$ cat src/rtl/acumulador_pkg.sv
// acumulador_pkg: shared mode encoding and sizing helper
// for the parametrised accumulator and its prescaler.
package acumulador_pkg;

  typedef enum logic [1:0] {
    MODE_UP   = 2'b00,
    MODE_DOWN = 2'b01,
    MODE_ACC  = 2'b10,
    MODE_LOAD = 2'b11
  } mode_t;

  // Counter width needed to hold 0..div-1 (at least 1 bit).
  function automatic int presc_w(input int div);
    return (div > 1) ? $clog2(div) : 1;
  endfunction

endpackage

$ cat src/rtl/acumulador_presc.sv
// acumulador_presc: divide-by-DIV tick generator.
// Ports: clk, rst (sync, high), enable in; tick out.
module acumulador_presc
  import acumulador_pkg::*;
#(
  parameter int DIV = 1
) (
  input  logic clk,
  input  logic rst,
  input  logic enable,
  output logic tick
);

  localparam int PW = presc_w(DIV);
  localparam logic [PW-1:0] LAST = PW'(DIV - 1);
  localparam logic [PW-1:0] ONE  = PW'(1);

  logic [PW-1:0] cnt;

  assign tick = enable && (cnt == LAST);

  // Phase freezes while enable is low.
  always_ff @(posedge clk) begin
    if (rst) begin
      cnt <= '0;
    end else if (enable) begin
      cnt <= tick ? '0 : cnt + ONE;
    end
  end

endmodule

$ cat src/rtl/acumulador_param.sv
// acumulador_param: WIDTH-bit up/down/accumulate/load register
// with prescaled updates, registered carry/borrow pulse and
// terminal-count flag. Ports: clk, rst, enable, mode, add_in,
// add_valid, sat in; add_ready, out, cout, tc out.
// Build option: ACUM_SATURATE_EN makes sat clamp on overflow.
module acumulador_param
  import acumulador_pkg::*;
#(
  parameter int WIDTH = 8,
  parameter int STEP  = 1,
  parameter int DIV   = 1
) (
  input  logic             clk,
  input  logic             rst,
  input  logic             enable,
  input  logic [1:0]       mode,
  input  logic [WIDTH-1:0] add_in,
  input  logic             add_valid,
  output logic             add_ready,
  input  logic             sat,
  output logic [WIDTH-1:0] out,
  output logic             cout,
  output logic             tc
);

  localparam logic [WIDTH:0] STEP_X = (WIDTH + 1)'(STEP);

  mode_t            m;
  logic             tick;
  logic             upd;
  logic             carry;
  logic [WIDTH:0]   res;
  logic [WIDTH-1:0] nxt;

  assign m = mode_t'(mode);

  acumulador_presc #(
    .DIV (DIV)
  ) u_presc (
    .clk    (clk),
    .rst    (rst),
    .enable (enable),
    .tick   (tick)
  );

  assign add_ready = tick & mode[1];

  // Extra top bit of res is the carry (add) or borrow (sub).
  always_comb begin
    res = {1'b0, out};
    upd = tick;
    unique case (m)
      MODE_UP:   res = {1'b0, out} + STEP_X;
      MODE_DOWN: res = {1'b0, out} - STEP_X;
      MODE_ACC: begin
        res = {1'b0, out} + {1'b0, add_in};
        upd = tick & add_valid;
      end
      MODE_LOAD: begin
        res = {1'b0, add_in};
        upd = tick & add_valid;
      end
    endcase
    carry = res[WIDTH] & (m != MODE_LOAD);
    nxt   = res[WIDTH-1:0];
`ifdef ACUM_SATURATE_EN
    if (sat && carry) begin
      nxt = (m == MODE_DOWN) ? '0 : '1;
    end
`endif
  end

`ifndef ACUM_SATURATE_EN
  logic unused_sat;
  assign unused_sat = sat;
`endif

  always_ff @(posedge clk) begin
    if (rst) begin
      out  <= '0;
      cout <= 1'b0;
    end else begin
      cout <= upd & carry;
      if (upd) begin
        out <= nxt;
      end
    end
  end

  always_comb begin
    tc = 1'b0;
    unique case (m)
      MODE_UP:   tc = (out == '1);
      MODE_DOWN: tc = (out == '0);
      default:   tc = 1'b0;
    endcase
  end

endmodule

$ cat config.mk
export PLATFORM = asap7
export DESIGN_NAME = acumulador_param
export DESIGN_NICKNAME = d
export VERILOG_FILES = /design/src/rtl/acumulador_pkg.sv /design/src/rtl/acumulador_presc.sv /design/src/rtl/acumulador_param.sv
export SDC_FILE = /design/constraint.sdc
export NUM_CORES = 1
export LEC_CHECK = 0
export BUFFER_PORTS_ARGS = -buffer_cell BUFx2_ASAP7_75t_R
export CORE_UTILIZATION = 42
export CORNER = WC
export DETAILED_ROUTE_END_ITERATION = 7
export GPL_ROUTABILITY_DRIVEN = 0
export SLEW_MARGIN = 25
export SYNTH_ARGS = -nofsm -noshare
export SYNTH_HDL_FRONTEND = slang
export SYNTH_SLANG_ARGS = --single-unit
$ cat constraint.sdc
# times in ps, capacitances in fF
create_clock -name clk -period 640 [get_ports clk]
set_input_delay 32 -clock clk [delete_from_list [all_inputs] [get_ports clk]]
set_output_delay 32 -clock clk [all_outputs]
set_load 2 [all_outputs]
$ cat asap7_excerpts/config.mk
# Excerpt of asap7/config.mk
# The design's config.mk overrides what is set with ?=.
export DONT_USE_CELLS          = *x1p*_ASAP7* *xp*_ASAP7*
export DONT_USE_CELLS          += SDF* ICG*
export MIN_ROUTING_LAYER       ?= M2
export MIN_CLK_ROUTING_LAYER   ?= M4
export MAX_ROUTING_LAYER       ?= M7
$ cat asap7_excerpts/tech.lef
# Excerpt of asap7/lef/asap7_tech_1x_201209.lef
LAYER M2
  TYPE ROUTING ;
  DIRECTION HORIZONTAL ;
  WIDTH 0.018 ;
  PITCH 0.045 0.036 ;
END M2
LAYER M3
  TYPE ROUTING ;
  DIRECTION VERTICAL ;
  PITCH 0.036 ;
  WIDTH 0.018 ;
END M3
LAYER M4
  TYPE ROUTING ;
  DIRECTION HORIZONTAL ;
  PITCH 0.048 ;
  WIDTH 0.024 ;
END M4
LAYER M5
  TYPE ROUTING ;
  DIRECTION VERTICAL ;
  PITCH 0.048 ;
  WIDTH 0.024 ;
END M5
LAYER M6
  TYPE ROUTING ;
  DIRECTION HORIZONTAL ;
  PITCH 0.064 ;
  WIDTH 0.032 ;
END M6
LAYER M7
  TYPE ROUTING ;
  DIRECTION VERTICAL ;
  PITCH 0.064 ;
  WIDTH 0.032 ;
  TYPE ROUTING ;
  DIRECTION VERTICAL ;
END M7
# Excerpt of asap7/lef/asap7sc7p5t_28_R_1x_220121a.lef
SITE asap7sc7p5t
  CLASS CORE ;
  SIZE 0.054 BY 0.270 ;
END asap7sc7p5t
$ cat asap7_excerpts/setRC.tcl
# Excerpt of asap7/setRC.tcl
# Resistance in kohm and capacitance in fF, per um of wire. Final timing uses extracted values instead.
set_layer_rc -layer M2 -resistance 4.62311E-02 -capacitance 1.84542E-01
set_layer_rc -layer M3 -resistance 3.63251E-02 -capacitance 1.53955E-01
set_layer_rc -layer M4 -resistance 2.03083E-02 -capacitance 1.89434E-01
set_layer_rc -layer M5 -resistance 1.93005E-02 -capacitance 1.71593E-01
set_layer_rc -layer M6 -resistance 1.18619E-02 -capacitance 1.76146E-01
set_layer_rc -layer M7 -resistance 1.25311E-02 -capacitance 1.47030E-01
set_wire_rc -signal -resistance 3.23151E-02 -capacitance 1.73323E-01
set_wire_rc -clock -resistance 5.13971E-02 -capacitance 1.44549E-01
$ cat asap7_excerpts/cells.lib
/* Excerpt of the cell library that the flow read, with its values unchanged. Cells: for some kinds
   of gate, the type with the most total area after synthesis (run 1). Some cells of the worst setup
   path after layout (run 1) are included. Some of that path's arcs have their delay table, in full.
   Where several tables fit an arc's edges, the slowest sets its delay; tables that set no delay on
   this path are left out. All files have the units and conditions of the first. Everything else is
   left out. */
/* asap7/lib/NLDM/asap7sc7p5t_AO_RVT_SS_nldm_211120.lib.gz */
library (asap7sc7p5t_AO_RVT_SS_nldm_211120) {
  delay_model : table_lookup;
  capacitive_load_unit (1,ff);
  leakage_power_unit : "1pW";
  time_unit : "1ps";
  voltage_unit : "1V";
  nom_temperature : 100;
  nom_voltage : 0.63;
  operating_conditions (PVT_0P63V_100C) {
    process : 1;
    temperature : 100;
    voltage : 0.63;
  }
  lu_table_template (delay_template_7x7_x1) {
    variable_1 : input_net_transition;
    variable_2 : total_output_net_capacitance;
  }
  cell (AO21x1_ASAP7_75t_R) {
    area : 0.08748;
    leakage_power () {
      value : 1595.57;
    }
    pin (Y) {
      direction : output;
      function : "(A1 * A2) + (B)";
    }
    pin (A1) {
      direction : input;
      capacitance : 0.514506;
      rise_capacitance : 0.514506;
      fall_capacitance : 0.50706;
    }
    pin (A2) {
      direction : input;
      capacitance : 0.528252;
      rise_capacitance : 0.528014;
      fall_capacitance : 0.528252;
    }
    pin (B) {
      direction : input;
      capacitance : 0.529141;
      rise_capacitance : 0.525341;
      fall_capacitance : 0.529141;
    }
  }
  cell (AO22x1_ASAP7_75t_R) {
    area : 0.13122;
    pin (Y) {
      direction : output;
      function : "(A1 * A2) + (B1 * B2)";
      timing () {
        related_pin : "A2";
        timing_sense : positive_unate;
        timing_type : combinational;
        when : "(A1 * !B1 * B2)";
        cell_rise (delay_template_7x7_x1) {
          index_1 ("5, 10, 20, 40, 80, 160, 320");
          index_2 ("0.72, 1.44, 2.88, 5.76, 11.52, 23.04, 46.08");
          values ( \
            "30.9064, 36.6223, 46.6929, 65.5736, 102.618, 176.345, 323.537", \
            "32.487, 38.2541, 48.3358, 67.1651, 104.349, 177.952, 325.234", \
            "35.8307, 41.5199, 51.5977, 70.4978, 107.551, 181.287, 328.484", \
            "42.3269, 48.0296, 58.098, 77.0104, 114.083, 187.835, 335.038", \
            "52.6778, 58.537, 68.7619, 87.7498, 124.839, 198.585, 345.817", \
            "67.1103, 73.2224, 83.6239, 102.693, 140.012, 213.9, 361.009", \
            "86.8421, 93.6259, 104.402, 123.631, 160.815, 234.999, 382.237" \
          );
        }
      }
    }
    pin (A1) {
      direction : input;
      capacitance : 0.347415;
      rise_capacitance : 0.347415;
      fall_capacitance : 0.346017;
    }
    pin (A2) {
      direction : input;
      capacitance : 0.380679;
      rise_capacitance : 0.378304;
      fall_capacitance : 0.380679;
    }
    pin (B1) {
      direction : input;
      capacitance : 0.36981;
      rise_capacitance : 0.36981;
      fall_capacitance : 0.365026;
    }
    pin (B2) {
      direction : input;
      capacitance : 0.395381;
      rise_capacitance : 0.395381;
      fall_capacitance : 0.395198;
    }
  }
}
/* asap7/lib/NLDM/asap7sc7p5t_INVBUF_RVT_SS_nldm_220122.lib.gz */
library (asap7sc7p5t_INVBUF_RVT_SS_nldm_211120) {
  lu_table_template (delay_template_7x7_x1) {
    variable_1 : input_net_transition;
    variable_2 : total_output_net_capacitance;
  }
  cell (INVx1_ASAP7_75t_R) {
    area : 0.04374;
    leakage_power () {
      value : 707.158;
    }
    pin (Y) {
      direction : output;
      function : "!A";
      timing () {
        related_pin : "A";
        timing_sense : negative_unate;
        timing_type : combinational;
        cell_fall (delay_template_7x7_x1) {
          index_1 ("5, 10, 20, 40, 80, 160, 320");
          index_2 ("0.72, 1.44, 2.88, 5.76, 11.52, 23.04, 46.08");
          values ( \
            "8.10077, 11.6397, 18.61, 32.5206, 60.4052, 116.053, 227.272", \
            "10.0385, 13.475, 20.5114, 34.4091, 62.2385, 117.783, 229.035", \
            "13.3213, 17.2632, 24.2587, 38.2193, 66.037, 121.527, 232.688", \
            "17.9629, 23.5335, 31.9242, 45.8725, 73.6283, 129.002, 240.03", \
            "24.2246, 32.2549, 44.0278, 61.344, 89.3587, 144.255, 254.776", \
            "32.7812, 43.8698, 60.0924, 84.6722, 119.795, 176.055, 286.655", \
            "43.8774, 59.4999, 82.2933, 116.631, 166.354, 236.966, 349.355" \
          );
        }
      }
    }
    pin (A) {
      direction : input;
      capacitance : 0.578766;
      rise_capacitance : 0.578766;
      fall_capacitance : 0.578112;
    }
  }
}
/* asap7/lib/NLDM/asap7sc7p5t_SEQ_RVT_SS_nldm_220123.lib */
library (asap7sc7p5t_SEQ_RVT_SS_nldm_220123) {
  cell (DFFHQNx1_ASAP7_75t_R) {
    area : 0.2916;
    leakage_power () {
      value : 3148.24;
    }
    pin (QN) {
      direction : output;
      function : "IQN";
    }
    pin (CLK) {
      direction : input;
      capacitance : 0.446638;
      rise_capacitance : 0.446567;
      fall_capacitance : 0.446638;
    }
    pin (D) {
      direction : input;
      capacitance : 0.524726;
      rise_capacitance : 0.524726;
      fall_capacitance : 0.518657;
    }
    ff (IQN,IQNN) {
      clocked_on : "CLK";
      next_state : "!D";
    }
  }
}
/* asap7/lib/NLDM/asap7sc7p5t_SIMPLE_RVT_SS_nldm_211120.lib.gz */
library (asap7sc7p5t_SIMPLE_RVT_SS_nldm_211120) {
  cell (AND3x1_ASAP7_75t_R) {
    area : 0.08748;
    leakage_power () {
      value : 1507.8;
    }
    pin (Y) {
      direction : output;
      function : "(A * B * C)";
    }
    pin (A) {
      direction : input;
      capacitance : 0.548668;
      rise_capacitance : 0.547046;
      fall_capacitance : 0.548668;
    }
    pin (B) {
      direction : input;
      capacitance : 0.511133;
      rise_capacitance : 0.511133;
      fall_capacitance : 0.501984;
    }
    pin (C) {
      direction : input;
      capacitance : 0.510343;
      rise_capacitance : 0.510343;
      fall_capacitance : 0.499426;
    }
  }
  cell (NAND2x1_ASAP7_75t_R) {
    area : 0.08748;
    leakage_power () {
      value : 1019.9;
    }
    pin (Y) {
      direction : output;
      function : "(!A) + (!B)";
    }
    pin (A) {
      direction : input;
      capacitance : 0.924899;
      rise_capacitance : 0.924899;
      fall_capacitance : 0.89242;
    }
    pin (B) {
      direction : input;
      capacitance : 0.924444;
      rise_capacitance : 0.924352;
      fall_capacitance : 0.924444;
    }
  }
}
# Yosys cells after proc, flatten, opt, wreduce, memory -nomap -nowiden
# Cells that the tools add are included.
# totals
elab_cells	25
input_bits	15
output_inout_bits	11
register_bits	10
# classes
n_reduce_logical	4
muxes	4
eq_ne	5
addsub	4
bitwise_logic	5
# ops
cell	count
$pmux 9 s4	1
$add 8x1->9 const B	1
$add 8x8->9	1
$sub 8x1->9 const B	1
$eq 8x8->1 const B	1
$logic_not 8->1	1
$and 1x1->1	4
$eq 2x2->1 const B	2
$eq 2x1->1 const B	1
$logic_not 2->1	1
$mux 1	2
$ne 2x2->1 const B	1
$pmux 1 s2	1
$reduce_or 2->1	1
$add 1x1->1 const B	1
$logic_and 1x1->1	1
$not 1->1	1

# Depth between registers and ports, before layout
# Gate-level depths: netlist (run 1).
# depth
ltp_word	5
depth_mapped	13
mapped_depth_nobuf	11

# Cells and area by module
# From an unflattened synthesis (run 1), not the netlist that was laid out.
# unflattened
cells_unflattened	155
hier_area_um2	18.035
# by_module_without_submodules
mod	cells_each	n_inst	seq_area_each_um2	area_each_um2
acumulador_param	152	1	2.624	17.496
acumulador_presc	3	1	0.292	0.539

# Worst setup path after synthesis (run 1)
# OpenSTA, ideal clock, no wires.
# synth_timing
path_type	input -> register
from	input mode[0]
to	register out[7]
path_slack_ps	77.3
stages	12
t_required_ps	611.8
setup_ps	28.2
path_buffers	1
t_arrival_ps	534.5
path_cell_list	INVx1 BUFx3 AND2x2 AO21x1 FAx1 INVx1 FAx1 AO22x1 AO32x1 AO221x1 AND3x1 OR3x1
# synth_between
elab_chain_cells	3
elab_cells_between_ends	7
classes_between	eq/ne (3); mux (2); reduce/logical (2)
# synth_lines
item	line	source
from (decl)	acumulador_param.sv:16	input logic [1:0] mode,
$eq 2x2->1	acumulador_param.sv:52	unique case (m)
$reduce_or 2->1 (no line)	--	
$mux 1	--	
to (signal assigned)	acumulador_param.sv:85	out <= nxt;
to (decl)	acumulador_param.sv:21	output logic [WIDTH-1:0] out,
# Several ways; a longest one is shown, not always the timed one.
# A chain may end at the register's enable or synchronous reset.

# Worst setup path after layout (run 1)
# layout_timing
from	register out[0]
to	register out[7]
# layout_between
elab_chain_cells	2
elab_cells_between_ends	4
classes_between	add/sub (3); mux (1)
# layout_lines
item	line	source
$add 8x8->9 (tied with other cells)	acumulador_param.sv:56	res = {1'b0, out} + {1'b0, add_in};
$pmux 9 s4 *	acumulador_param.sv:52	
# Mark *: on every way between the ends. The rest lies on a longest branch, timed or not.

# Cells and area after synthesis (run 1), for the excerpt's cell types
# synth_cells_by_type
cell_type	count	area_um2
DFFHQNx1	10	2.916
AO21x1	15	1.312
NAND2x1	13	1.137
INVx1	25	1.094
AND3x1	12	1.050
AO22x1	3	0.394
other types (30)	112	12.918
total	190	20.820

# Cell delays on the worst setup path of the routed design (run 1)
# Extracted parasitics: loads include the wires, and delays are computed at the effective capacitance, not at the whole load.
# layout_launch
path_type	register -> register
launch_clock_arrival_ps	59.6
# layout_arcs
cell_type	pins	edges	input_wire_delay_ps	input_slew_ps	load_cap_fF	cell_delay_ps	out_arrival_ps
DFFHQNx1	CLK -> QN	rise -> rise	0.0	32.9	3.73	105.0	164.6
AOI21x1	B -> Y	rise -> fall	0.4	71.9	1.59	31.1	196.1
FAx1	CI -> CON	fall -> rise	0.1	32.7	1.77	49.6	245.8
INVx1	A -> Y	rise -> fall	0.1	81.5	1.44	32.4	278.3
FAx1	CI -> CON	fall -> rise	0.1	34.2	1.83	50.8	329.2
AO22x1	A2 -> Y	rise -> rise	0.2	83.5	0.57	52.1	381.5
AO32x1	B1 -> Y	rise -> rise	0.1	19.5	4.33	63.6	445.1
AO221x1	A2 -> Y	rise -> rise	0.4	73.5	2.18	65.5	511.0
AND3x1	B -> Y	rise -> rise	0.4	42.4	0.70	42.4	553.8
OR3x1	A -> Y	rise -> rise	0.1	20.0	0.70	24.3	578.1
# layout_capture
t_arrival_ps	578.2
t_required_ps	685.0
path_slack_ps	106.8

==> impl_metrics.json, run 1 <==
{
  "post_cts_resized": 0,
  "rsz0062_at_grt": "false",
  "critical_path.most_common_cell": "FAx1",
  "synth_compound_area_share_pct": 38.4,
  "path_class": "register to register",
  "initial_core_util_pct": 44.3,
  "fmax_mhz": 1880,
  "stdcell_count": 259,
  "slew_violations": 0,
  "synth.yosys.seq_area_share_pct": 14.0,
  "min_path_type": "primary input to register",
  "grt_max_degree": 20,
  "core_um2": 47.0,
  "hold_viol": 0,
  "crit_slowest_cell": "DFFHQNx1",
  "grt_pass1_vias": 1766,
  "status": "complete, no violations",
  "setup-violations-final": 0,
  "cp.arrival_ps": 578,
  "synth_xor_xnor_area_share_pct": 3.08,
  "power.total_mw": 0.0587,
  "grt_pass1_wl_um": 792,
  "path_max_fanout": 5,
  "yosysMostFrequentCell": "INVx1",
  "synth_area_leader_cell": "DFFHQNx1",
  "fin_skew_ps": 4.42,
  "worstMarginPinSlew_ps": 153,
  "synth_comb_area_leader": "compound AO/OA/AOI/OAI gates",
  "fin_crit_sh_pct": 83.3,
  "overflow": 0,
  "drtIter0Drc": 42,
  "worst_skew_pair.late_latency_ps": 61,
  "cts_hold_buf": 1,
  "synth_simple_gate_area_share_pct": 31.2,
  "leakage_nw": 254,
  "area_delta_synth_final_pct": 13.1,
  "synth.avg_cell_area_um2": 0.110,
  "critical_path.cell_chain": "AOI21x1 > FAx1 > INVx1 > FAx1 > AO22x1 > AO32x1 > AO221x1 > AND3x1 > OR3x1",
  "ant_nets": 0,
  "drive_gt1_share_pct": 34.9,
  "row_count": 25,
  "synthCells": 190,
  "ys_warn_count": 1,
  "end_kind": "register",
  "post_cts.repair.setup_buffers": 0,
  "worstPathRequired_ps": 685,
  "dp.cells": 255,
  "synth_top_area_share_pct": 14.0,
  "ys_types": 36,
  "cts_buffers": 3,
  "cts_tree": "built",
  "critical_path.max_stage_delay_ps": 105,
  "fin_crit_ps": 533,
  "cp-start-kind": "register",
  "synth_area_um2": 20.8,
  "hpwl_um": 375,
  "ys.flop_type": "DFFHQNx1",
  "drt_wl_total_um": 483,
  "slew_headroom_pct": 52.3,
  "final_nets": 228,
  "dieArea_um2": 81.7,
  "ir_drop_v": 0.000501,
  "setup_tns_ps": 0,
  "clk_pin_slew_ps": 36,
  "die_h_um": 9.04,
  "die_w_um": 9.04,
  "io_buffers": 24,
  "ys_top_cells_by_count": "INVx1, AO21x1, NAND2x1",
  "powerDensity_mw_per_mm2": 2490,
  "cts_root_buf": "BUFx2",
  "via_per_inst": 7.16,
  "via_count": 1855,
  "synth_seq_cells": 10,
  "synthTopCellsByArea": "DFFHQNx1, AO21x1, NAND2x1",
  "wl_per_cell_um": 1.86,
  "synth_nets": 207,
  "clock_sinks": 10,
  "first_pass_iters": 4,
  "clockBufferDepth": 2,
  "synthAdderAreaFrac_pct": 1.96,
  "final_util_pct": 50.1,
  "grtUsageTotal_pct": 7.75,
  "async_reset_ff_share_pct": 0,
  "h-tree-depth": 1,
  "io_pins": 26,
  "maxCapViolations": 0,
  "antenna_cells": 0,
  "drcViolationCount": 0
}
-- metal layers --
layer  GRT usage [%]  wire length, um
M2              17.3              187
M7                 0                0
M3              15.8              238
M5              2.13               13
M6                 0                0
M4              2.14               44
-- logic make-up (layout without fill, tap and decap cells) --
| logic type | count (synthesis) | count (layout) |
|---|---|---|
| and+or+nand+nor | 69 | 69 |
| AOI/OAI and AO/OA | 64 | 64 |
| DFF | 10 | 10 |
| adders and majority gates | 2 | 2 |
| buffers and inverters | 41 | 60 |
| xor gates and xnor gates | 4 | 4 |
-- final cells by class --
class,count,area [um2]
Fill cell,276,23.5
Sequential cell,10,2.92
Inverter,26,1.15
Clock buffer,3,0.219
Timing Repair Buffer,31,2.26
Tap cell,50,1.46
Multi-Input combinational cell,139,15.5
-- cell usage in the layout, fill, tap and decap left out, drive strengths merged, types with 6 or more instances in the layout --
cell and instances:
INV 26, AND3 12, AND2 9, OA21 7
NOR2 8, OR3 10, OR4 6, NAND2 13
OA211 8, DFFHQN 10, BUF 34, AO32 6
AO21 15
-- metrics by stage --
step / area, um2 / hold slack (ps) / setup slack, ps
finish: 23.5 / 0.582 / 107
global route: 23.5 / 0.373 / 83.1
CTS: 23.5 / 0.138 / 108
detailed placement: 23.3 / 72.0 / 68.9
global placement: 23.3 / 71.3 / 72.8
floorplan: 20.8 / 42.2 / 77.3
-- power by group --
group / switching (mW) / internal, mW / total, mW / leakage [nW]
Combinational: 0.0152 / 0.0140 / 0.0294 / 224
Clock: 0.00569 / 0.00377 / 0.00946 / 2.83
Sequential: 0.00319 / 0.0166 / 0.0198 / 27.1
-- registers in the layout, summed over array words and instances, names as in the netlist --
register	cells
out	8
cout	1
u_presc.cnt	1
-- final timing paths --
check / from / end / slack (ps) / cells past startpoint
max reg2reg: out[0] / out[7] / 107 / 9
max: out[0] / out[7] / 107 / 9
min: rst / out[3] / 0.6 / 2
min reg2reg: u_presc.cnt / u_presc.cnt / 100 / 2
-- critical path, delay by kind of cell (launching register included) --
| family | cells | cell delay (ps) |
|---|---|---|
| AOI/OAI and AO/OA | 4 | 212 |
| adders and majority gates | 2 | 100 |
| and+or+nand+nor | 2 | 67 |
| buffers and inverters | 1 | 32 |
| DFF | 1 | 105 |
(Power assumes the default switching activity.)
==> run 2: changes to the inputs <==
clock period = 505 ps   (was 640 ps; I/O delays follow)
==> run 2 against run 1 <==
  * Clock-buffer cell count is 1 higher
  * Hold slack improved by 15 ps
  * Sequential cell count did not move
  * Sequential power grew 18%
  * First-iteration DRC count is 45% lower
  * Non-clock buffer count rose by 17
  * Fmax rose by 9.3%
  * Die area unchanged
  * Sequential share of layout area shrank 0.76 points
  * Worst setup slack worse by 90 ps
  * Register-to-register slack worse by 90 ps
==> impl_metrics.json, run 2 (synthesis gave the netlist of run 1 again) <==
{
  "io_buffers": 24,
  "ant_nets": 0,
  "clk_pin_slew_ps": 40,
  "row_count": 25,
  "fin_hold_ws_ps": 15.3,
  "worstPathRequired_ps": 554,
  "maxCapViolations": 0,
  "cp-start-kind": "register",
  "clock_sinks": 10,
  "cts_buffers": 3,
  "end_kind": "register",
  "fin_skew_ps": 4.35,
  "io_pins": 26,
  "wl_per_cell_um": 1.83,
  "powerDensity_mw_per_mm2": 3240,
  "final_nets": 245,
  "grt_pass1_vias": 1867,
  "initial_core_util_pct": 44.3,
  "grt_use_m2_pct": 16.3,
  "final_common_cell": "BUFx2",
  "multi_input_area_um2": 15.7,
  "dieArea_um2": 81.7,
  "core_um2": 47.0,
  "first_pass_iters": 2,
  "grt_max_degree": 15,
  "via_count": 1887,
  "timing.rr.start": "out[0]",
  "path_class": "register to register",
  "fin_crit_sh_pct": 96.6,
  "grt_most_used_layer": "M3",
  "cp.arrival_ps": 537,
  "drive_gt1_share_pct": 41.0,
  "stdcell_area_um2": 25.1,
  "leakage_nw": 282,
  "seq_area_um2": 2.92,
  "grtUsageTotal_pct": 8.12,
  "setup-violations-final": 0,
  "die_w_um": 9.04,
  "slew_violations": 0,
  "drcViolationCount": 0,
  "reg2reg_to": "cout",
  "die_h_um": 9.04,
  "cp-startpoint": "out[0]",
  "place_area_um2": 24.5,
  "worst_skew_pair.late_latency_ps": 62,
  "h-tree-depth": 1,
  "worstMarginPinSlew_ps": 144,
  "cts_tree": "built",
  "overflow": 0,
  "min_path_type": "primary input to register",
  "gr-usage-m4_pct": 2.34,
  "reg2reg_slack_ps": 17,
  "min_path_cells": 4,
  "grt_pass1_wl_um": 821,
  "m3_usage_pct": 18.1,
  "final_util_pct": 53.4,
  "area_delta_synth_final_pct": 20.5,
  "critPathCapture": "cout",
  "via_per_inst": 6.81,
  "status": "complete, no violations",
  "path_max_fanout": 3,
  "slew_headroom_pct": 54.9,
  "hold_viol": 0,
  "place_ws_ps": -25.0,
  "fin_crit_ps": 488,
  "fmax_mhz": 2050,
  "drtIter0Drc": 23,
  "hpwl_um": 397,
  "top_regs": "out: 8 flops, cout: 1 flops, u_presc.cnt: 1 flops",
  "rsz0062_at_grt": "true",
  "post_cts_resized": 0,
  "worst_slack_ps": 17.0,
  "nFillCells": 277,
  "clockBufferDepth": 2,
  "antenna_cells": 0,
  "worstRegToRegCells": 9,
  "drt_wl_total_um": 506,
  "final_cell_mix": "BUFx2, INVx1, AO21x1, NAND2x1, AND3x1",
  "ir_drop_v": 0.000721,
  "regMostFlops": "out",
  "cts_root_buf": "BUFx2",
  "largest_reg_flops": 8
}
## run 2: changes by cell type in the layout (fill, tap and decap cells not counted)
cell / delta
AND2x2: -2
AND2x4: +2
BUFx2: +17
BUFx4f: +1
INVx1: -2
INVx2: +1
INVx5: +1
## run 2: routing by layer
layer	vias up	share of wire, %	wire (um)
M5	0	3.2	16
M4	14	8.5	43
M1	756	-	-
M2	1018	36	182
M7	-	0	0
M3	99	52	264
M6	0	0	0
## run 2: stage by stage
stage / std cells / setup TNS [ps] / total power [mW]
finish: 277 / 0 / 0.0813
global route: 277 / -1.79 / 0.0842
CTS: 276 / 0 / 0.0818
detailed placement: 270 / -50.7 / 0.0658
global placement: 270 / -28.8 / 0.0653
floorplan: 190 / -27.2 / 0.0577
## run 2: worst min-delay path by stage
stage,start,to,slack [ps]
4_1_cts,enable,u_presc.cnt,13
5_1_grt,enable,u_presc.cnt,16
2_1_floorplan,enable,u_presc.cnt,35
3_5_place_dp,enable,u_presc.cnt,65
6_report,enable,u_presc.cnt,15
3_3_place_gp,enable,u_presc.cnt,65
## run 2: what timing repair did
item	CTS	global route
endpoints found under the hold margin	5	0
setup endpoints to repair	0	3
hold buffers	2	0
setup buffers	0	1
## run 2: cell type report
class / instances / area share [%]
multi-input combinational: 139 / 62.4
timing repair buffer: 48 / 13.9
sequential: 10 / 11.6
tap: 50 / 5.81
inverter: 26 / 4.88
clock buffer: 4 / 1.34
## run 2: power breakdown
group | internal, mW | switching (mW)
registers | 0.0209 | 0.00245
clock network | 0.00755 | 0.00818
logic | 0.0200 | 0.0219
## run 2: worst max-delay path, stage by stage, from the launching register on
cell and delay, ps:
DFFHQNx1 93, AOI21x1 35, FAx1 42, AO22x1 51, AO211x2 42, NAND3x1 29, OA211x2 52, AO32x1 51
OA31x2 46, AO31x2 33
==> run 3: changes to the inputs <==
CORE_UTILIZATION = 55   (was 42)
PLACE_DENSITY = 0.79   (was not set)
==> run 3 against run 2 <==
  * Sequential power is 2% higher
  * Sequential share of layout area is 0.12 points higher
  * Utilization is 15 points higher
  * Critical path depth stayed put
  * Fmax is 0.50% lower
  * Clock-buffer cell count stayed put
  * Final cell count is 2.5% lower
  * Via count is 0.42% lower
  * Register-to-register slack worse by 2 ps
  * Hold slack better by 1.9 ps
==> impl_metrics.json, run 3 (synthesis gave the netlist of run 1 again) <==
{
  "status": "complete, no violations",
  "regMostFlops": "out",
  "clockBufferDepth": 2,
  "ir_drop_v": 0.00119,
  "die_w_um": 8.15,
  "worst_slack_ps": 14.5,
  "comb_power_share_pct": 51.5,
  "place_ws_ps": -25.9,
  "wl_m4_um": 60,
  "ant_nets": 0,
  "switchingPower_mw": 0.0322,
  "worstPathRequired_ps": 551,
  "p_sw_share_pct": 39.9,
  "setup_tns_ps": 0,
  "initial_core_util_pct": 57.4,
  "wl_per_cell_um": 1.83,
  "drive_gt1_share_pct": 40.7,
  "leakage_nw": 281,
  "dr_wl_m3_um": 262,
  "hpwl_um": 380,
  "final_cell_mix": "BUFx2, INVx1, AO21x1, NAND2x1, AND3x1",
  "grt_pass1_wl_um": 820,
  "final_common_cell": "BUFx2",
  "fmax_mhz": 2040,
  "antenna_cells": 0,
  "end_kind": "register",
  "wl_m2_um": 164,
  "row_count": 22,
  "final_nets": 244,
  "via_count": 1879,
  "drcViolationCount": 0,
  "seq_power_share_pct": 29.5,
  "powerDensity_mw_per_mm2": 3250,
  "grt_pass1_vias": 1804,
  "core_um2": 36.2,
  "first_pass_iters": 4,
  "slew_violations": 0,
  "fin_crit_ps": 490,
  "internal_power_mw": 0.0483,
  "drtIter0Drc": 22,
  "io_buffers": 24,
  "grt_most_used_layer": "M3",
  "largest_reg_flops": 8,
  "cts_tree": "built",
  "post_cts_resized": 0,
  "slew_headroom_pct": 55.3,
  "power.total_mw": 0.0808,
  "cp-start-kind": "register",
  "overflow": 0,
  "clk_pin_slew_ps": 39,
  "cts_buffers": 3,
  "grt_max_degree": 14,
  "clock_sinks": 10,
  "min_path_type": "primary input to register",
  "hold_viol": 0,
  "final_util_pct": 68.5,
  "rsz0062_at_grt": "false",
  "worst_skew_pair.late_latency_ps": 61,
  "path_class": "register to register",
  "area_delta_synth_final_pct": 19.3,
  "maxCapViolations": 0,
  "fin_hold_ws_ps": 17.2,
  "m3_usage_pct": 21.3,
  "die_h_um": 8.15,
  "via_per_inst": 6.96,
  "top_regs": "out: 8 flops, cout: 1 flops, u_presc.cnt: 1 flops",
  "worstMarginPinSlew_ps": 143,
  "drt_wl_total_um": 493,
  "io_pins": 26,
  "dieArea_um2": 66.5,
  "fin_skew_ps": 4.34,
  "cp.arrival_ps": 537,
  "fin_crit_sh_pct": 97.1,
  "h-tree-depth": 1,
  "clockPowerShare_pct": 19.1,
  "grtUsageTotal_pct": 9.47,
  "setup-violations-final": 0,
  "gr-usage-m4_pct": 2.97,
  "path_max_fanout": 3,
  "cts_root_buf": "BUFx2",
  "grt_use_m2_pct": 19.7
}
-- run 3: cell types whose count changed in the layout (fill, tap and decap cells not counted), sizes merged --
cell	before	now
BUF	52	51
-- run 3: repair_timing --
action                                  4_1_cts  5_1_grt
setup buffers                                 0        0
endpoints found under the setup margin        0        3
endpoints found under the hold margin         5        0
hold buffers                                  2        0
-- run 3: final timing paths --
kind,start,to,slack (ps),cells after the start
max,out[0],cout,15,9
min,enable,u_presc.cnt,17,4
max reg2reg,out[0],cout,15,9
min reg2reg,u_presc.cnt,u_presc.cnt,102,2
-- run 3: per-stage QoR --
stage	area [um2]	std cells
6_report	24.8	270
5_1_grt	24.8	270
4_1_cts	24.8	270
3_5_place_dp	24.4	264
3_3_place_gp	24.4	264
2_1_floorplan	21.4	190
-- run 3: power by group through the flow --
| stage | Combinational, mW | Clock (mW) | Sequential (mW) |
|---|---|---|---|
| floorplan | 0.0347 | 0 | 0.0230 |
| global placement | 0.0402 | 0 | 0.0245 |
| detailed placement | 0.0410 | 0 | 0.0246 |
| CTS | 0.0415 | 0.0154 | 0.0238 |
| global route | 0.0433 | 0.0161 | 0.0241 |
| finish | 0.0416 | 0.0154 | 0.0238 |
-- run 3: worst max-delay path, cell delays in order (launching register included) --
cell and delay [ps]:
DFFHQNx1 92, AOI21x1 26, FAx1 50, AO22x1 56, AO211x2 42, NAND3x1 19
OA211x2 63, AO222x2 73, NOR2x1 22, AO31x2 32
-- run 3: layout make-up --
| type | count | area (um2) |
|---|---|---|
| multi-input cells | 139 | 15.7 |
| fillers | 186 | 11.4 |
| repair buffers | 47 | 3.43 |
| flip-flops and latches | 10 | 2.92 |
| well taps | 44 | 1.28 |
| inverters | 26 | 1.22 |
| clock buffers | 4 | 0.335 |
-- run 3: per-layer routing --
layer	up-vias	share of wire, %
M1	754	-
M2	1002	33
M3	112	53
M4	11	12
M5	0	1.2
M6	0	0
M7	-	0
